$ cat src/rtl/reaction_sequencer.sv
// reaction_sequencer
// Round controller for the reaction game. Runs on the 500 Hz display clock
// (1 tick = 2 ms) and sequences IDLE -> ARM -> GO -> RESULT/FOUL.
// Ports:
//   clk_500Hz  : clock
//   rst        : asynchronous active-high reset
//   btn_start  : single-cycle start pulse
//   btn_react  : single-cycle reaction pulse
//   mode_sel   : 00 easy, 01 regular, 10/11 hard
//   number     : value for the numeric display (valid when select = 1)
//   select     : 0 = mode banner, 1 = numeric
//   mode       : latched mode (00/01/10)
//   led_go     : GO indicator
//   foul       : false-start flag
//   miss       : timeout flag
//   best       : best valid reaction time in ms
module reaction_sequencer #(
  parameter int WAIT_MIN_TICKS = 500,
  parameter int HOLD_TICKS     = 1500,
  parameter int TO_EASY_MS     = 2000,
  parameter int TO_REG_MS      = 1000,
  parameter int TO_HARD_MS     = 500,
  parameter int MISS_MS        = 8190
) (
  input  logic        clk_500Hz,
  input  logic        rst,
  input  logic        btn_start,
  input  logic        btn_react,
  input  logic [1:0]  mode_sel,
  output logic [12:0] number,
  output logic        select,
  output logic [1:0]  mode,
  output logic        led_go,
  output logic        foul,
  output logic        miss,
  output logic [12:0] best
);

  localparam logic [2:0] S_IDLE   = 3'd0;
  localparam logic [2:0] S_ARM    = 3'd1;
  localparam logic [2:0] S_GO     = 3'd2;
  localparam logic [2:0] S_RESULT = 3'd3;
  localparam logic [2:0] S_FOUL   = 3'd4;

  localparam logic [12:0] MISS_V = 13'(MISS_MS);
  localparam logic [10:0] WAIT_V = 11'(WAIT_MIN_TICKS);
  // Loaded on entry so that the count reaching zero marks the last hold cycle.
  localparam logic [10:0] HOLD_V = 11'(HOLD_TICKS - 1);

  logic [2:0]  state_q, state_d;
  logic [9:0]  lfsr_q, lfsr_d;
  logic [10:0] delay_q, delay_d;
  logic [10:0] hold_q, hold_d;
  logic [12:0] elapsed_q, elapsed_d;
  logic [12:0] number_q, number_d;
  logic        select_q, select_d;
  logic [1:0]  mode_q, mode_d;
  logic        led_go_q, led_go_d;
  logic        foul_q, foul_d;
  logic        miss_q, miss_d;
  logic [12:0] best_q, best_d;
  logic        do_arm, do_idle;

  function automatic logic [1:0] map_mode(input logic [1:0] sel);
    return (sel == 2'b11) ? 2'b10 : sel;
  endfunction

  function automatic logic [12:0] timeout_of(input logic [1:0] m);
    case (m)
      2'b00:   return 13'(TO_EASY_MS);
      2'b01:   return 13'(TO_REG_MS);
      default: return 13'(TO_HARD_MS);
    endcase
  endfunction

  function automatic logic [12:0] sat_add2(input logic [12:0] e);
    logic [13:0] s;
    s = {1'b0, e} + 14'd2;
    if (s >= {1'b0, MISS_V}) return MISS_V;
    return s[12:0];
  endfunction

  always_comb begin
    state_d   = state_q;
    lfsr_d    = {lfsr_q[8:0], lfsr_q[9] ^ lfsr_q[6]};
    delay_d   = delay_q;
    hold_d    = hold_q;
    elapsed_d = elapsed_q;
    number_d  = number_q;
    select_d  = select_q;
    mode_d    = mode_q;
    led_go_d  = led_go_q;
    foul_d    = foul_q;
    miss_d    = miss_q;
    best_d    = best_q;
    do_arm    = 1'b0;
    do_idle   = 1'b0;

    case (state_q)
      S_IDLE: begin
        mode_d = map_mode(mode_sel);
        if (btn_start) do_arm = 1'b1;
      end
      S_ARM: begin
        if (btn_react) begin
          state_d  = S_FOUL;
          number_d = MISS_V;
          foul_d   = 1'b1;
          hold_d   = HOLD_V;
        end else if (delay_q == 11'd0) begin
          state_d   = S_GO;
          elapsed_d = 13'd0;
          number_d  = 13'd0;
          led_go_d  = 1'b1;
        end else begin
          delay_d = delay_q - 11'd1;
        end
      end
      S_GO: begin
        if (btn_react) begin
          state_d  = S_RESULT;
          number_d = elapsed_q;
          led_go_d = 1'b0;
          hold_d   = HOLD_V;
          if (elapsed_q < best_q) best_d = elapsed_q;
        end else if (elapsed_q >= timeout_of(mode_q)) begin
          state_d  = S_RESULT;
          number_d = MISS_V;
          miss_d   = 1'b1;
          led_go_d = 1'b0;
          hold_d   = HOLD_V;
        end else begin
          elapsed_d = sat_add2(elapsed_q);
          number_d  = sat_add2(elapsed_q);
        end
      end
      S_RESULT, S_FOUL: begin
        // Start beats hold expiry; the latched mode is kept on re-arm.
        if (btn_start)            do_arm  = 1'b1;
        else if (hold_q == 11'd0) do_idle = 1'b1;
        else                      hold_d  = hold_q - 11'd1;
      end
      default: do_idle = 1'b1;
    endcase

    if (do_arm) begin
      state_d  = S_ARM;
      delay_d  = WAIT_V + {1'b0, lfsr_q};
      select_d = 1'b1;
      number_d = 13'd0;
      led_go_d = 1'b0;
      foul_d   = 1'b0;
      miss_d   = 1'b0;
    end
    if (do_idle) begin
      state_d  = S_IDLE;
      select_d = 1'b0;
      number_d = 13'd0;
      led_go_d = 1'b0;
      foul_d   = 1'b0;
      miss_d   = 1'b0;
      mode_d   = map_mode(mode_sel);
    end
  end

  always_ff @(posedge clk_500Hz or posedge rst) begin
    if (rst) begin
      state_q   <= S_IDLE;
      lfsr_q    <= 10'h2A5;
      delay_q   <= 11'd0;
      hold_q    <= 11'd0;
      elapsed_q <= 13'd0;
      number_q  <= 13'd0;
      select_q  <= 1'b0;
      mode_q    <= 2'b00;
      led_go_q  <= 1'b0;
      foul_q    <= 1'b0;
      miss_q    <= 1'b0;
      best_q    <= MISS_V;
    end else begin
      state_q   <= state_d;
      lfsr_q    <= lfsr_d;
      delay_q   <= delay_d;
      hold_q    <= hold_d;
      elapsed_q <= elapsed_d;
      number_q  <= number_d;
      select_q  <= select_d;
      mode_q    <= mode_d;
      led_go_q  <= led_go_d;
      foul_q    <= foul_d;
      miss_q    <= miss_d;
      best_q    <= best_d;
    end
  end

  assign number = number_q;
  assign select = select_q;
  assign mode   = mode_q;
  assign led_go = led_go_q;
  assign foul   = foul_q;
  assign miss   = miss_q;
  assign best   = best_q;

endmodule

$ cat config.mk
export PLATFORM = asap7
export DESIGN_NAME = reaction_sequencer
export DESIGN_NICKNAME = d
export VERILOG_FILES = /design/src/rtl/reaction_sequencer.sv
export SDC_FILE = /design/constraint.sdc
export NUM_CORES = 1
export LEC_CHECK = 0
export BUFFER_PORTS_ARGS = -buffer_cell BUFx2_ASAP7_75t_R
export CAP_MARGIN = 20
export CELL_PAD_IN_SITES_DETAIL_PLACEMENT = 0
export CELL_PAD_IN_SITES_GLOBAL_PLACEMENT = 1
export CORE_UTILIZATION = 49
export CORNER = WC
export DETAILED_ROUTE_END_ITERATION = 6
export PLACE_DENSITY = 0.84
export SKIP_LAST_GASP = 1
export SLEW_MARGIN = 20
export SYNTH_ARGS = -nofsm -noshare
export SYNTH_HDL_FRONTEND = slang
export SYNTH_SLANG_ARGS = --single-unit
$ cat constraint.sdc
# times in ps, capacitances in fF
create_clock -name clk_500Hz -period 720 [get_ports clk_500Hz]
set_input_delay 144 -clock clk_500Hz [delete_from_list [all_inputs] [get_ports clk_500Hz]]
set_output_delay 144 -clock clk_500Hz [all_outputs]
set_load 2 [all_outputs]
$ cat asap7_excerpts/config.mk
# Some lines of asap7/config.mk
# A value set with ?= is a default, which the design's own settings replace.
export DONT_USE_CELLS          = *x1p*_ASAP7* *xp*_ASAP7*
export DONT_USE_CELLS          += SDF* ICG*
export MIN_ROUTING_LAYER       ?= M2
export MIN_CLK_ROUTING_LAYER   ?= M4
export MAX_ROUTING_LAYER       ?= M7
$ cat asap7_excerpts/tech.lef
# Some lines of asap7/lef/asap7_tech_1x_201209.lef
LAYER M1
  TYPE ROUTING ;
  DIRECTION VERTICAL ;
  PITCH 0.036 ;
  WIDTH 0.018 ;
END M1
LAYER M2
  TYPE ROUTING ;
  DIRECTION HORIZONTAL ;
  WIDTH 0.018 ;
  PITCH 0.045 0.036 ;
END M2
LAYER M3
  TYPE ROUTING ;
  DIRECTION VERTICAL ;
  PITCH 0.036 ;
  WIDTH 0.018 ;
END M3
LAYER M4
  TYPE ROUTING ;
  DIRECTION HORIZONTAL ;
  PITCH 0.048 ;
  WIDTH 0.024 ;
END M4
LAYER M5
  TYPE ROUTING ;
  DIRECTION VERTICAL ;
  PITCH 0.048 ;
  WIDTH 0.024 ;
END M5
LAYER M6
  TYPE ROUTING ;
  DIRECTION HORIZONTAL ;
  PITCH 0.064 ;
  WIDTH 0.032 ;
END M6
LAYER M7
  TYPE ROUTING ;
  DIRECTION VERTICAL ;
  PITCH 0.064 ;
  WIDTH 0.032 ;
  TYPE ROUTING ;
  DIRECTION VERTICAL ;
END M7
# Some lines of asap7/lef/asap7sc7p5t_28_R_1x_220121a.lef
SITE asap7sc7p5t
  CLASS CORE ;
  SIZE 0.054 BY 0.270 ;
END asap7sc7p5t
$ cat asap7_excerpts/setRC.tcl
# Some lines of asap7/setRC.tcl
# Resistance in kohm and capacitance in fF, per um of wire. Final timing uses extracted values instead.
set_layer_rc -layer M2 -resistance 4.62311E-02 -capacitance 1.84542E-01
set_layer_rc -layer M3 -resistance 3.63251E-02 -capacitance 1.53955E-01
set_layer_rc -layer M4 -resistance 2.03083E-02 -capacitance 1.89434E-01
set_layer_rc -layer M5 -resistance 1.93005E-02 -capacitance 1.71593E-01
set_layer_rc -layer M6 -resistance 1.18619E-02 -capacitance 1.76146E-01
set_layer_rc -layer M7 -resistance 1.25311E-02 -capacitance 1.47030E-01
set_wire_rc -signal -resistance 3.23151E-02 -capacitance 1.73323E-01
set_wire_rc -clock -resistance 5.13971E-02 -capacitance 1.44549E-01
$ cat asap7_excerpts/cells.lib
/* Parts of the Liberty data used for synthesis and timing (excerpt, values as in the source). It
   holds, for a selection of cell families, the type with the most total area after synthesis of the
   first run. Some cells of the worst setup path after layout of the first run are included. Some of
   that path's arcs have their delay table, with only the index points near the path's slews and
   loads. Of an arc's conditions, only those that set its delay on the path are kept. The other
   tables are samples, cut to their first index points. Units and nominal conditions, the same in
   each file, are given once. Other cells, attributes and tables are omitted. */
/* asap7/lib/NLDM/asap7sc7p5t_AO_RVT_SS_nldm_211120.lib.gz */
library (asap7sc7p5t_AO_RVT_SS_nldm_211120) {
  delay_model : table_lookup;
  capacitive_load_unit (1,ff);
  leakage_power_unit : "1pW";
  time_unit : "1ps";
  voltage_unit : "1V";
  nom_temperature : 100;
  nom_voltage : 0.63;
  operating_conditions (PVT_0P63V_100C) {
    process : 1;
    temperature : 100;
    voltage : 0.63;
  }
  lu_table_template (delay_template_7x7_x1) {
    variable_1 : input_net_transition;
    variable_2 : total_output_net_capacitance;
  }
  power_lut_template (power_template_7x7_x1) {
    variable_1 : input_transition_time;
    variable_2 : total_output_net_capacitance;
  }
  cell (AO21x1_ASAP7_75t_R) {
    area : 0.08748;
    leakage_power () {
      value : 1595.57;
    }
    pin (Y) {
      direction : output;
      function : "(A1 * A2) + (B)";
      timing () {
        related_pin : "A2";
        timing_sense : positive_unate;
        timing_type : combinational;
        cell_fall (delay_template_7x7_x1) {
          index_1 ("10, 20");
          index_2 ("5.76, 11.52, 23.04");
          values ( \
            "56.7174, 84.7505, 140.468", \
            "59.6192, 87.6683, 143.397" \
          );
        }
      }
      internal_power () {
        related_pin : "B";
        when : "(!A1 * !A2)";
        rise_power (power_template_7x7_x1) {
          index_1 ("5, 10");
          index_2 ("0.72, 1.44");
          values ( \
            "0.0825674, 0.085276", \
            "0.0801757, 0.0829891" \
          );
        }
      }
    }
    pin (A1) {
      direction : input;
      capacitance : 0.514506;
      rise_capacitance : 0.514506;
      fall_capacitance : 0.50706;
    }
    pin (A2) {
      direction : input;
      capacitance : 0.528252;
      rise_capacitance : 0.528014;
      fall_capacitance : 0.528252;
    }
    pin (B) {
      direction : input;
      capacitance : 0.529141;
      rise_capacitance : 0.525341;
      fall_capacitance : 0.529141;
    }
  }
}
/* asap7/lib/NLDM/asap7sc7p5t_INVBUF_RVT_SS_nldm_220122.lib.gz */
library (asap7sc7p5t_INVBUF_RVT_SS_nldm_211120) {
  cell (INVx1_ASAP7_75t_R) {
    area : 0.04374;
    leakage_power () {
      value : 707.158;
    }
    pin (Y) {
      direction : output;
      function : "!A";
    }
    pin (A) {
      direction : input;
      capacitance : 0.578766;
      rise_capacitance : 0.578766;
      fall_capacitance : 0.578112;
    }
  }
}
/* asap7/lib/NLDM/asap7sc7p5t_OA_RVT_SS_nldm_211120.lib.gz */
library (asap7sc7p5t_OA_RVT_SS_nldm_211120) {
  lu_table_template (delay_template_7x7_x1) {
    variable_1 : input_net_transition;
    variable_2 : total_output_net_capacitance;
  }
  cell (OA21x2_ASAP7_75t_R) {
    area : 0.10206;
    pin (Y) {
      direction : output;
      function : "(A1 * B) + (A2 * B)";
      timing () {
        related_pin : "A2";
        timing_sense : positive_unate;
        timing_type : combinational;
        cell_rise (delay_template_7x7_x1) {
          index_1 ("80, 160");
          index_2 ("1.44, 2.88");
          values ( \
            "50.5105, 56.3339", \
            "64.0367, 69.9439" \
          );
        }
      }
    }
    pin (A1) {
      direction : input;
      capacitance : 0.513005;
      rise_capacitance : 0.508331;
      fall_capacitance : 0.513005;
    }
    pin (A2) {
      direction : input;
      capacitance : 0.542924;
      rise_capacitance : 0.542924;
      fall_capacitance : 0.542145;
    }
    pin (B) {
      direction : input;
      capacitance : 0.531608;
      rise_capacitance : 0.531608;
      fall_capacitance : 0.525547;
    }
  }
  cell (OA31x2_ASAP7_75t_R) {
    area : 0.2187;
    pin (Y) {
      direction : output;
      function : "(A1 * B1) + (A2 * B1) + (A3 * B1)";
      timing () {
        related_pin : "B1";
        timing_sense : positive_unate;
        timing_type : combinational;
        when : "(A1 * !A2 * !A3)";
        cell_fall (delay_template_7x7_x1) {
          index_1 ("10, 20, 40");
          index_2 ("1.44, 2.88, 5.76");
          values ( \
            "42.1689, 48.3477, 58.014", \
            "45.6866, 51.8657, 61.5282", \
            "53.2874, 59.4536, 69.1139" \
          );
        }
      }
    }
    pin (A1) {
      direction : input;
      capacitance : 0.82115;
      rise_capacitance : 0.811199;
      fall_capacitance : 0.82115;
    }
    pin (A2) {
      direction : input;
      capacitance : 0.825409;
      rise_capacitance : 0.817764;
      fall_capacitance : 0.825409;
    }
    pin (A3) {
      direction : input;
      capacitance : 1.00409;
      rise_capacitance : 1.00409;
      fall_capacitance : 1.00095;
    }
    pin (B1) {
      direction : input;
      capacitance : 0.466158;
      rise_capacitance : 0.466158;
      fall_capacitance : 0.460457;
    }
  }
}
/* asap7/lib/NLDM/asap7sc7p5t_SEQ_RVT_SS_nldm_220123.lib */
library (asap7sc7p5t_SEQ_RVT_SS_nldm_220123) {
  lu_table_template (delay_template_7x7) {
    variable_1 : input_net_transition;
    variable_2 : total_output_net_capacitance;
  }
  power_lut_template (passive_power_template_7x1) {
    variable_1 : input_transition_time;
  }
  cell (DFFASRHQNx1_ASAP7_75t_R) {
    area : 0.37908;
    leakage_power () {
      value : 4004.39;
    }
    pin (QN) {
      direction : output;
      function : "IQN";
      timing () {
        related_pin : "CLK";
        timing_sense : non_unate;
        timing_type : rising_edge;
        cell_rise (delay_template_7x7) {
          index_1 ("10, 20, 40");
          index_2 ("2.88, 5.76, 11.52");
          values ( \
            "98.8772, 121.191, 159.987", \
            "102.605, 124.919, 163.711", \
            "109.524, 131.846, 170.7" \
          );
        }
      }
    }
    pin (CLK) {
      direction : input;
      capacitance : 0.433982;
      rise_capacitance : 0.433982;
      fall_capacitance : 0.433396;
      internal_power () {
        when : "(!D * !RESETN * !SETN * !QN)";
        rise_power (passive_power_template_7x1) {
          index_1 ("5, 10, 20");
          values ( \
            "0.212268, 0.210696, 0.208206" \
          );
        }
      }
    }
    pin (D) {
      direction : input;
      capacitance : 0.527811;
      rise_capacitance : 0.527811;
      fall_capacitance : 0.521693;
    }
    pin (RESETN) {
      direction : input;
      capacitance : 0.704025;
      rise_capacitance : 0.704025;
      fall_capacitance : 0.701066;
    }
    pin (SETN) {
      direction : input;
      capacitance : 1.02641;
      rise_capacitance : 1.02641;
      fall_capacitance : 1.0259;
    }
    ff (IQN,IQNN) {
      clear : "!SETN";
      clocked_on : "CLK";
      next_state : "!D";
      preset : "!RESETN";
    }
  }
}
/* asap7/lib/NLDM/asap7sc7p5t_SIMPLE_RVT_SS_nldm_211120.lib.gz */
library (asap7sc7p5t_SIMPLE_RVT_SS_nldm_211120) {
  lu_table_template (delay_template_7x7_x1) {
    variable_1 : input_net_transition;
    variable_2 : total_output_net_capacitance;
  }
  cell (NAND2x1_ASAP7_75t_R) {
    area : 0.08748;
    pin (Y) {
      direction : output;
      function : "(!A) + (!B)";
      timing () {
        related_pin : "A";
        timing_sense : negative_unate;
        timing_type : combinational;
        cell_rise (delay_template_7x7_x1) {
          index_1 ("80, 160");
          index_2 ("2.88, 5.76, 11.52");
          values ( \
            "56.3233, 75.6876, 112.783", \
            "76.6312, 102.907, 143.096" \
          );
        }
      }
    }
    pin (A) {
      direction : input;
      capacitance : 0.924899;
      rise_capacitance : 0.924899;
      fall_capacitance : 0.89242;
    }
    pin (B) {
      direction : input;
      capacitance : 0.924444;
      rise_capacitance : 0.924352;
      fall_capacitance : 0.924444;
    }
  }
  cell (XNOR2x2_ASAP7_75t_R) {
    area : 0.16038;
    pin (Y) {
      direction : output;
      function : "(A * B) + (!A * !B)";
      timing () {
        related_pin : "B";
        timing_sense : negative_unate;
        timing_type : combinational;
        when : "!A";
        cell_fall (delay_template_7x7_x1) {
          index_1 ("80, 160");
          index_2 ("1.44, 2.88");
          values ( \
            "69.093, 74.6678", \
            "80.7825, 86.3606" \
          );
        }
      }
    }
    pin (A) {
      direction : input;
      capacitance : 0.902191;
      rise_capacitance : 0.901377;
      fall_capacitance : 0.902191;
    }
    pin (B) {
      direction : input;
      capacitance : 0.858791;
      rise_capacitance : 0.858791;
      fall_capacitance : 0.773648;
    }
  }
}
# --- The excerpt's cells in the synthesized netlist of the first run ---
synth_cells_by_type:
  columns: ["cell_type", "count", "total_area_um2"]
  rows:
  - ["DFFASRHQNx1", 80, 30.326]
  - ["AO21x1", 45, 3.937]
  - ["INVx1", 83, 3.630]
  - ["XNOR2x2", 22, 3.528]
  - ["OA21x2", 33, 3.368]
  - ["NAND2x1", 14, 1.225]
  - ["OA31x2", 1, 0.219]
  - ["types not in the excerpt (35)", 217, 23.474]
  - ["all cells", 495, 69.707]

# --- Slew, load and delay along the final worst setup path of the first run ---
# With extracted wires. A load is pins plus wire; the timer also models wire resistance, so a delay can differ from the table's value at that load.
layout_launch:
  path_kind: "register -> register"
  launch_clk_at_ps: 93.6
layout_arcs:
  columns: ["cell_type", "arc", "edges", "wire_delay_in_ps", "input_slew_ps", "load_fF", "cell_delay_ps", "out_arrival_ps"]
  rows:
  - ["DFFASRHQNx1", "CLK->QN", "rise->rise", 0.0, 36.5, 6.93, 137.9, 231.5]
  - ["XNOR2x2", "B->Y", "rise->fall", 1.7, 120.8, 0.50, 71.4, 304.6]
  - ["OA211x2", "B->Y", "fall->fall", 0.0, 16.2, 0.62, 52.8, 357.4]
  - ["OA31x2", "B1->Y", "fall->fall", 0.1, 20.1, 0.63, 42.2, 399.7]
  - ["OA222x2", "B1->Y", "fall->fall", 0.0, 16.3, 0.61, 45.4, 445.2]
  - ["AO21x1", "A2->Y", "fall->fall", 0.0, 17.1, 9.98, 78.4, 523.7]
  - ["NAND2x1", "A->Y", "fall->rise", 1.5, 112.2, 8.93, 107.2, 632.3]
  - ["OA21x2", "A2->Y", "rise->rise", 1.0, 155.1, 0.58, 59.7, 693.0]
layout_capture:
  arrival_time_ps: 693.1
  t_required_ps: 785.8
  slack_ps: 92.7

==> key figures, run 1 <==
Run status
  – Status: finished, final reports clean

GRT
  – First-pass GRT wire length: 2106 microns
  – Tot GR Track Use: 8.356%
  – Via count of the first global-routing pass: 4427
  – Remaining Overflow, GRT: 0
  – Largest net degree at the start of global routing: 46

Power
  – Max IR drop VDD: 1.855 mV
  – Total power: 0.5453 mW
  – Sw frac: 41.07%
  – Sequential share of power: 32.9%
  – Pwr per Cell Area: 6933 nW/um^2
  – Switching Power: 0.2239 mW
  – LEAKAGE: 760.1 nW
  – P_int: 0.3206 mW
  – Clk pwr share: 12.9%
  – Combinational group share of total power: 54.2%

Floorplanning
  – Initial Utilization: 50.54%
  – # IOs: 38
  – Die Footprint: 194.0 sq um
  – Rows: 43
  – Die Ht: 13.93 microns
  – Die X: 13.93 microns
  – Core Region: 137.9 sq um

Clocking
  – Clk slew on worst S/H paths: 37 ps
  – CTS buffer count: 9
  – Root Buffer: BUFx4
  – Htree depth: 3
  – Hold buffers post-CTS: 0
  – Setup Buffers After CTS: 0
  – CTS Sinks: 80
  – Post-cts sizing count: 0
  – Later-pin clock latency in the skew report: 95 ps
  – CTS Buffer Depth: 2
  – CTS tree: done

Final layout
  – Layout cell share with drive strength beyond 1: 28.83%
  – Number of inserted diodes: 0
  – Most common cell after layout, fill and taps aside: INVx1
  – Layout Nets: 608
  – Most frequent cells in the layout: INVx1, DFFASRHQNx1, TIEHIx1
  – Area delta synth->final: 12.82%

Critical path
  – Crit path max fanout: 14
  – Setup crit end kind: flop
  – Worst setup SP type: flop
  – CP Data Required Time: 786 ps
  – WP data arrival: 693 ps
  – Kind of critical path: flop to flop

Placed design
  – Post-DP HPWL: 944.3 microns
  – # port buffers: 37
  – RD Place Congestion: 0.5317

Synth
  – Main synth FF type: DFFASRHQNx1
  – Post-synthesis sequential area ratio: 43.51%
  – Post-Synthesis Cells: 495
  – Post-synth cell types: 42
  – #FFs+latches synth: 80
  – Asr flop ratio synth: 100.0%
  – Syn avg cell area: 0.1408 sq um
  – Mapped Area: 69.71 sq um
  – Yosys Warn Count: 1

Drt
  – Iter 0 DRT Violations: 112
  – M3 Routed Length: 587 microns
  – Routed length per placed instance: 1.810 microns
  – Routed vias: 4779
  – Drt pass-1 iters: 4
  – Drt total wl: 1254 microns
  – M4 wire length: 111 microns
  – Post-route ant nets: 0
  – Routed vias/inst: 6.896
  – M2 wire length: 527 microns
  – Drc violations: 0

STA
  – Setup_tns: 0 ps
  – Slew margin rel.: 36.45%
  – Endpoints failing setup: 0
  – Slew Limit Fails: 0
  – Worst-Margin Slew: 203.3 ps
  – Final hold violations: 0
  – Tmin final: 627.3 ps
  – Period utilization: 87.13%
  – RSZ-0062 raised after global routing: no
  – Clock skew: 6.379 ps
  – Fmax: 1594 MHz

Job
  – Maxcap violations: 0

Min path
  – Hold WC Path Type: flop to flop
## per-stage QoR
step	worst slack [ps]	hold slack [ps]	utilization, %	instance area, sq um	instances
3_5_place_dp	100.1	72.06	55.63	76.73	677
6_report	92.67	70.90	57.02	78.64	693
5_1_grt	75.11	69.94	57.02	78.64	693
3_3_place_gp	102.1	70.74	55.63	76.73	677
2_1_floorplan	43.18	69.94	-	73.16	574
4_1_cts	95.92	71.38	57.02	78.64	693
## kinds of logic (layout without fill, tap and decap cells)
logic type	count (synthesis)	count (layout)	share of synthesized area, %
AOI/OAI and AO/OA	160	160	26.61
and+or+nand+nor	118	118	15.62
buffers and inverters	111	144	8.492
DFF	80	80	43.51
xor gates and xnor gates	24	24	5.522
adders and majority gates	1	1	0.1882
other	1	80	0.06275
## sequential cells by signal (all words and copies together) (netlist names)
signal / cells
best: 13
delay_q: 11
elapsed_q: 13
foul: 1
hold_q: 11
led_go: 1
lfsr_q: 10
miss: 1
mode: 2
number: 13
select: 1
state_q: 3
## routing by layer
| metal | global-route usage (%) | up-vias | part of all wire, % |
|---|---|---|---|
| M1 | - | 1822 | - |
| M2 | 20.49 | 2699 | 42 |
| M3 | 15.66 | 235 | 47 |
| M4 | 2.400 | 23 | 8.9 |
| M5 | 2.654 | 0 | 2.2 |
| M6 | 0 | 0 | 0 |
| M7 | 0 | - | 0 |
## power groups by stage
| stage | clock [mW] | sequential, mW | combinational (mW) |
|---|---|---|---|
| CTS | 0.0711 | 0.179 | 0.297 |
| finish | 0.0702 | 0.179 | 0.296 |
| global route | 0.0746 | 0.182 | 0.313 |
| floorplan | 0 | 0.166 | 0.271 |
| global placement | 0 | 0.181 | 0.293 |
| detailed placement | 0 | 0.182 | 0.297 |
## synthesized netlist by cell type, types with 2 or more instances
| cell | number | share of area [%] |
|---|---|---|
| AND5x1 | 2 | 0.33 |
| AND4x1 | 10 | 1.5 |
| AOI211x1 | 4 | 1.0 |
| DFFASRHQNx1 | 80 | 44 |
| XOR2x2 | 2 | 0.46 |
| AOI22x1 | 10 | 2.1 |
| AOI21x1 | 9 | 1.5 |
| OA211x2 | 8 | 1.3 |
| BUFx4f | 2 | 0.33 |
| OA21x2 | 33 | 4.8 |
| NAND2x1 | 14 | 1.8 |
| XNOR2x2 | 22 | 5.1 |
| AO222x2 | 2 | 0.50 |
| INVx1 | 83 | 5.2 |
| AND3x1 | 13 | 1.6 |
| BUFx2 | 19 | 2.0 |
| OR5x1 | 4 | 0.67 |
| OR4x1 | 4 | 0.59 |
| OAI21x1 | 20 | 3.3 |
| NOR2x1 | 16 | 2.0 |
| AO21x1 | 45 | 5.6 |
| AO221x1 | 11 | 2.3 |
| AO22x1 | 5 | 0.94 |
| BUFx3 | 6 | 0.75 |
| OR3x1 | 17 | 2.1 |
| OR2x2 | 7 | 0.88 |
| AO211x2 | 2 | 0.67 |
| AND2x2 | 26 | 3.3 |
| OAI22x1 | 5 | 1.0 |
| OA22x2 | 2 | 0.42 |
## worst max-delay path: stages, from the launching register on
cell         delay, ps
DFFASRHQNx1        138
XNOR2x2             71
OA211x2             53
OA31x2              42
OA222x2             45
AO21x1              78
NAND2x1            107
OA21x2              60
## worst paths after layout
kind | startpoint | endpoint | slack, ps | cells after the start
min | lfsr_q[1]$_DFF_PP0_ | lfsr_q[2]$_DFF_PP1_ | 71 | 1
max | elapsed_q[6]$_DFFE_PP0P_ | best[1]$_DFFE_PP1P_ | 93 | 7
min reg2reg | lfsr_q[1]$_DFF_PP0_ | lfsr_q[2]$_DFF_PP1_ | 71 | 1
max in group asynchronous | rst | delay_q[4]$_DFFE_PP0P_ | 462 | 3
min in group asynchronous | rst | number[7]$_DFFE_PP0P_ | 83 | 2
max reg2reg | elapsed_q[6]$_DFFE_PP0P_ | best[1]$_DFFE_PP1P_ | 93 | 7
## cell type report
type                    count  area [sq um]
multi-input cells         303         33.42
fillers                   720         59.28
repair buffers             45         3.310
well taps                  86         2.508
tie cells                  80         3.499
clock inverters             3        0.2624
clock buffers              13         1.648
flip-flops and latches     80         30.33
inverters                  83         3.674
Note: power is estimated with default switching activity, not from simulation.
==> run 2: changes to the inputs <==
--- a/config.mk
+++ b/config.mk
@@ -9,10 +9,11 @@
 export CAP_MARGIN = 20
 export CELL_PAD_IN_SITES_DETAIL_PLACEMENT = 0
 export CELL_PAD_IN_SITES_GLOBAL_PLACEMENT = 1
-export CORE_UTILIZATION = 49
+export CORE_UTILIZATION = 51
 export CORNER = WC
+export CTS_BUF_LIST = BUFx4_ASAP7_75t_R
 export DETAILED_ROUTE_END_ITERATION = 6
-export PLACE_DENSITY = 0.84
+export PLACE_DENSITY = 0.87
 export SKIP_LAST_GASP = 1
 export SLEW_MARGIN = 20
 export SYNTH_ARGS = -nofsm -noshare
==> key figures, run 2 (synthesis results as in run 1) <==
STA
  – Final hold violations: 0
  – Slew Limit Fails: 0
  – Setup_tns: 0 ps
  – Endpoints failing setup: 0
  – Clock skew: 7.298 ps
  – RSZ-0062 raised after global routing: no
  – Slew margin rel.: 33.08%
  – Tmin final: 610.9 ps
  – Worst-Margin Slew: 214.2 ps
  – Period utilization: 84.85%
  – Fmax: 1637 MHz

Drt
  – M3 Routed Length: 628 microns
  – Routed vias: 4854
  – M4 wire length: 116 microns
  – Drt total wl: 1302 microns
  – Post-route ant nets: 0
  – Iter 0 DRT Violations: 171
  – Routed vias/inst: 6.974
  – Max layer used: M5
  – Drc violations: 0
  – Drt pass-1 iters: 4
  – M2 wire length: 533 microns
  – Routed length per placed instance: 1.871 microns

Critical path
  – Setup crit end kind: flop
  – Worst-case reg-to-reg path depth: 7
  – FF-to-FF End: hold_q[7]$_DFFE_PP0P_
  – CP max stage delay: 141 ps
  – Worst R2R Setup Slack: 109 ps
  – CP Launch Point: elapsed_q[6]$_DFFE_PP0P_
  – Crit path max fanout: 10
  – CP max stage cell: DFFASRHQNx1
  – Worst R2R Start: elapsed_q[6]$_DFFE_PP0P_
  – Worst setup SP type: flop
  – WP data arrival: 702 ps
  – CP top delay family: simple AND/OR/NAND/NOR gates
  – Critical path depth in cells: 7
  – Worst Path Buf+Inv: 0
  – CP Data Required Time: 811 ps
  – Cell Chain, Critical Path: OR3x1 -> OR5x1 -> AND4x2 -> AOI211x1 -> NAND2x2 -> OR4x1 -> OA21x2
  – Kind of critical path: flop to flop
  – Worst Setup EP: hold_q[7]$_DFFE_PP0P_

Floorplanning
  – # IOs: 38
  – Initial Utilization: 51.48%
  – Core Region: 135.4 sq um
  – Rows: 43
  – Die Ht: 13.69 microns
  – Die X: 13.69 microns
  – Die Footprint: 187.4 sq um

Clocking
  – CTS buffer count: 9
  – Htree depth: 3
  – CTS Buffer Depth: 2
  – Root Buffer: BUFx4
  – CTS tree: done
  – CTS Sinks: 80
  – Clk slew on worst S/H paths: 40 ps
  – Later-pin clock latency in the skew report: 96 ps
  – Setup Buffers After CTS: 0
  – Hold buffers post-CTS: 0
  – Post-cts sizing count: 0

Run status
  – Status: finished, final reports clean

Power
  – LEAKAGE: 759.9 nW
  – Pwr per Cell Area: 6874 nW/um^2
  – Max IR drop VDD: 1.967 mV

GRT
  – Tot GR Track Use: 8.681%
  – Via count of the first global-routing pass: 4427
  – Remaining Overflow, GRT: 0
  – First-pass GRT wire length: 2151 microns
  – Largest net degree at the start of global routing: 51

Final layout
  – Number of inserted diodes: 0
  – Area delta synth->final: 12.72%
  – Layout Nets: 611
  – Final Core Density: 58.02%
  – Final Non-Filler Cells: 696
  – Most frequent cells in the layout: INVx1, DFFASRHQNx1, TIEHIx1
  – Most common cell after layout, fill and taps aside: INVx1
  – Layout cell share with drive strength beyond 1: 29.18%

Job
  – Maxcap violations: 0

Placed design
  – # port buffers: 37
  – Dpl cells: 680
  – RD Place Congestion: 0.5461
  – Post-DP HPWL: 971.2 microns

Min path
  – Hold WC Path Type: flop to flop
[run 2: cell count changes in the layout (fill, tap and decap cells not counted), sizes merged]
cell	delta
INV	+3
[run 2: worst min path at each step]
stage | start | end | depth (start not counted)
final | lfsr_q[1]$_DFF_PP0_ | lfsr_q[2]$_DFF_PP1_ | 1
after global routing | mode_sel[1] | mode[1]$_DFFE_PP0P_ | 2
after CTS | lfsr_q[1]$_DFF_PP0_ | lfsr_q[2]$_DFF_PP1_ | 1
after detailed placement | lfsr_q[1]$_DFF_PP0_ | lfsr_q[2]$_DFF_PP1_ | 1
after global placement | lfsr_q[1]$_DFF_PP0_ | lfsr_q[2]$_DFF_PP1_ | 1
after floorplan | lfsr_q[0]$_DFF_PP1_ | lfsr_q[1]$_DFF_PP0_ | 1
[run 2: worst reg2reg max path, delay by kind of cell (launching register included)]
kind	cells	stage delay, ps
compound gates	2	128
flops	1	141
simple gates	5	337
[run 2: through the flow]
stage	setup slack [ps]	area (sq um)	hold WS (ps)	power (mW)
5_1_grt	96.38	78.57	69.07	0.5646
3_3_place_gp	119.5	77.01	71.28	0.4769
4_1_cts	114.2	78.57	66.42	0.5426
3_5_place_dp	108.3	77.01	72.71	0.4812
2_1_floorplan	43.18	73.16	69.94	0.4368
6_report	109.1	78.57	65.83	0.5401
[run 2: report_power, final]
part           switching [mW]  internal (mW)  leakage (nW)  total, mW
clock network          0.0387         0.0232          25.3     0.0619
logic                   0.152          0.147           551      0.299
registers              0.0381          0.140           183      0.179
[run 2: layout make-up]
| cell class | instances | area (sq um) |
|---|---|---|
| Inverter | 83 | 3.674 |
| Tap cell | 86 | 2.508 |
| Timing Repair Buffer | 48 | 3.587 |
| Clock inverter | 6 | 0.5395 |
| Sequential cell | 80 | 30.33 |
| Fill cell | 739 | 56.85 |
| Tie cell | 80 | 3.499 |
| Multi-Input combinational cell | 303 | 33.42 |
| Clock buffer | 10 | 1.021 |
[run 2: layer usage]
layer	vias to the layer above	GRT usage [%]
M4	24	2.227
M3	275	16.22
M6	0	0
M2	2727	21.73
M7	-	0
M5	0	2.629
M1	1828	-
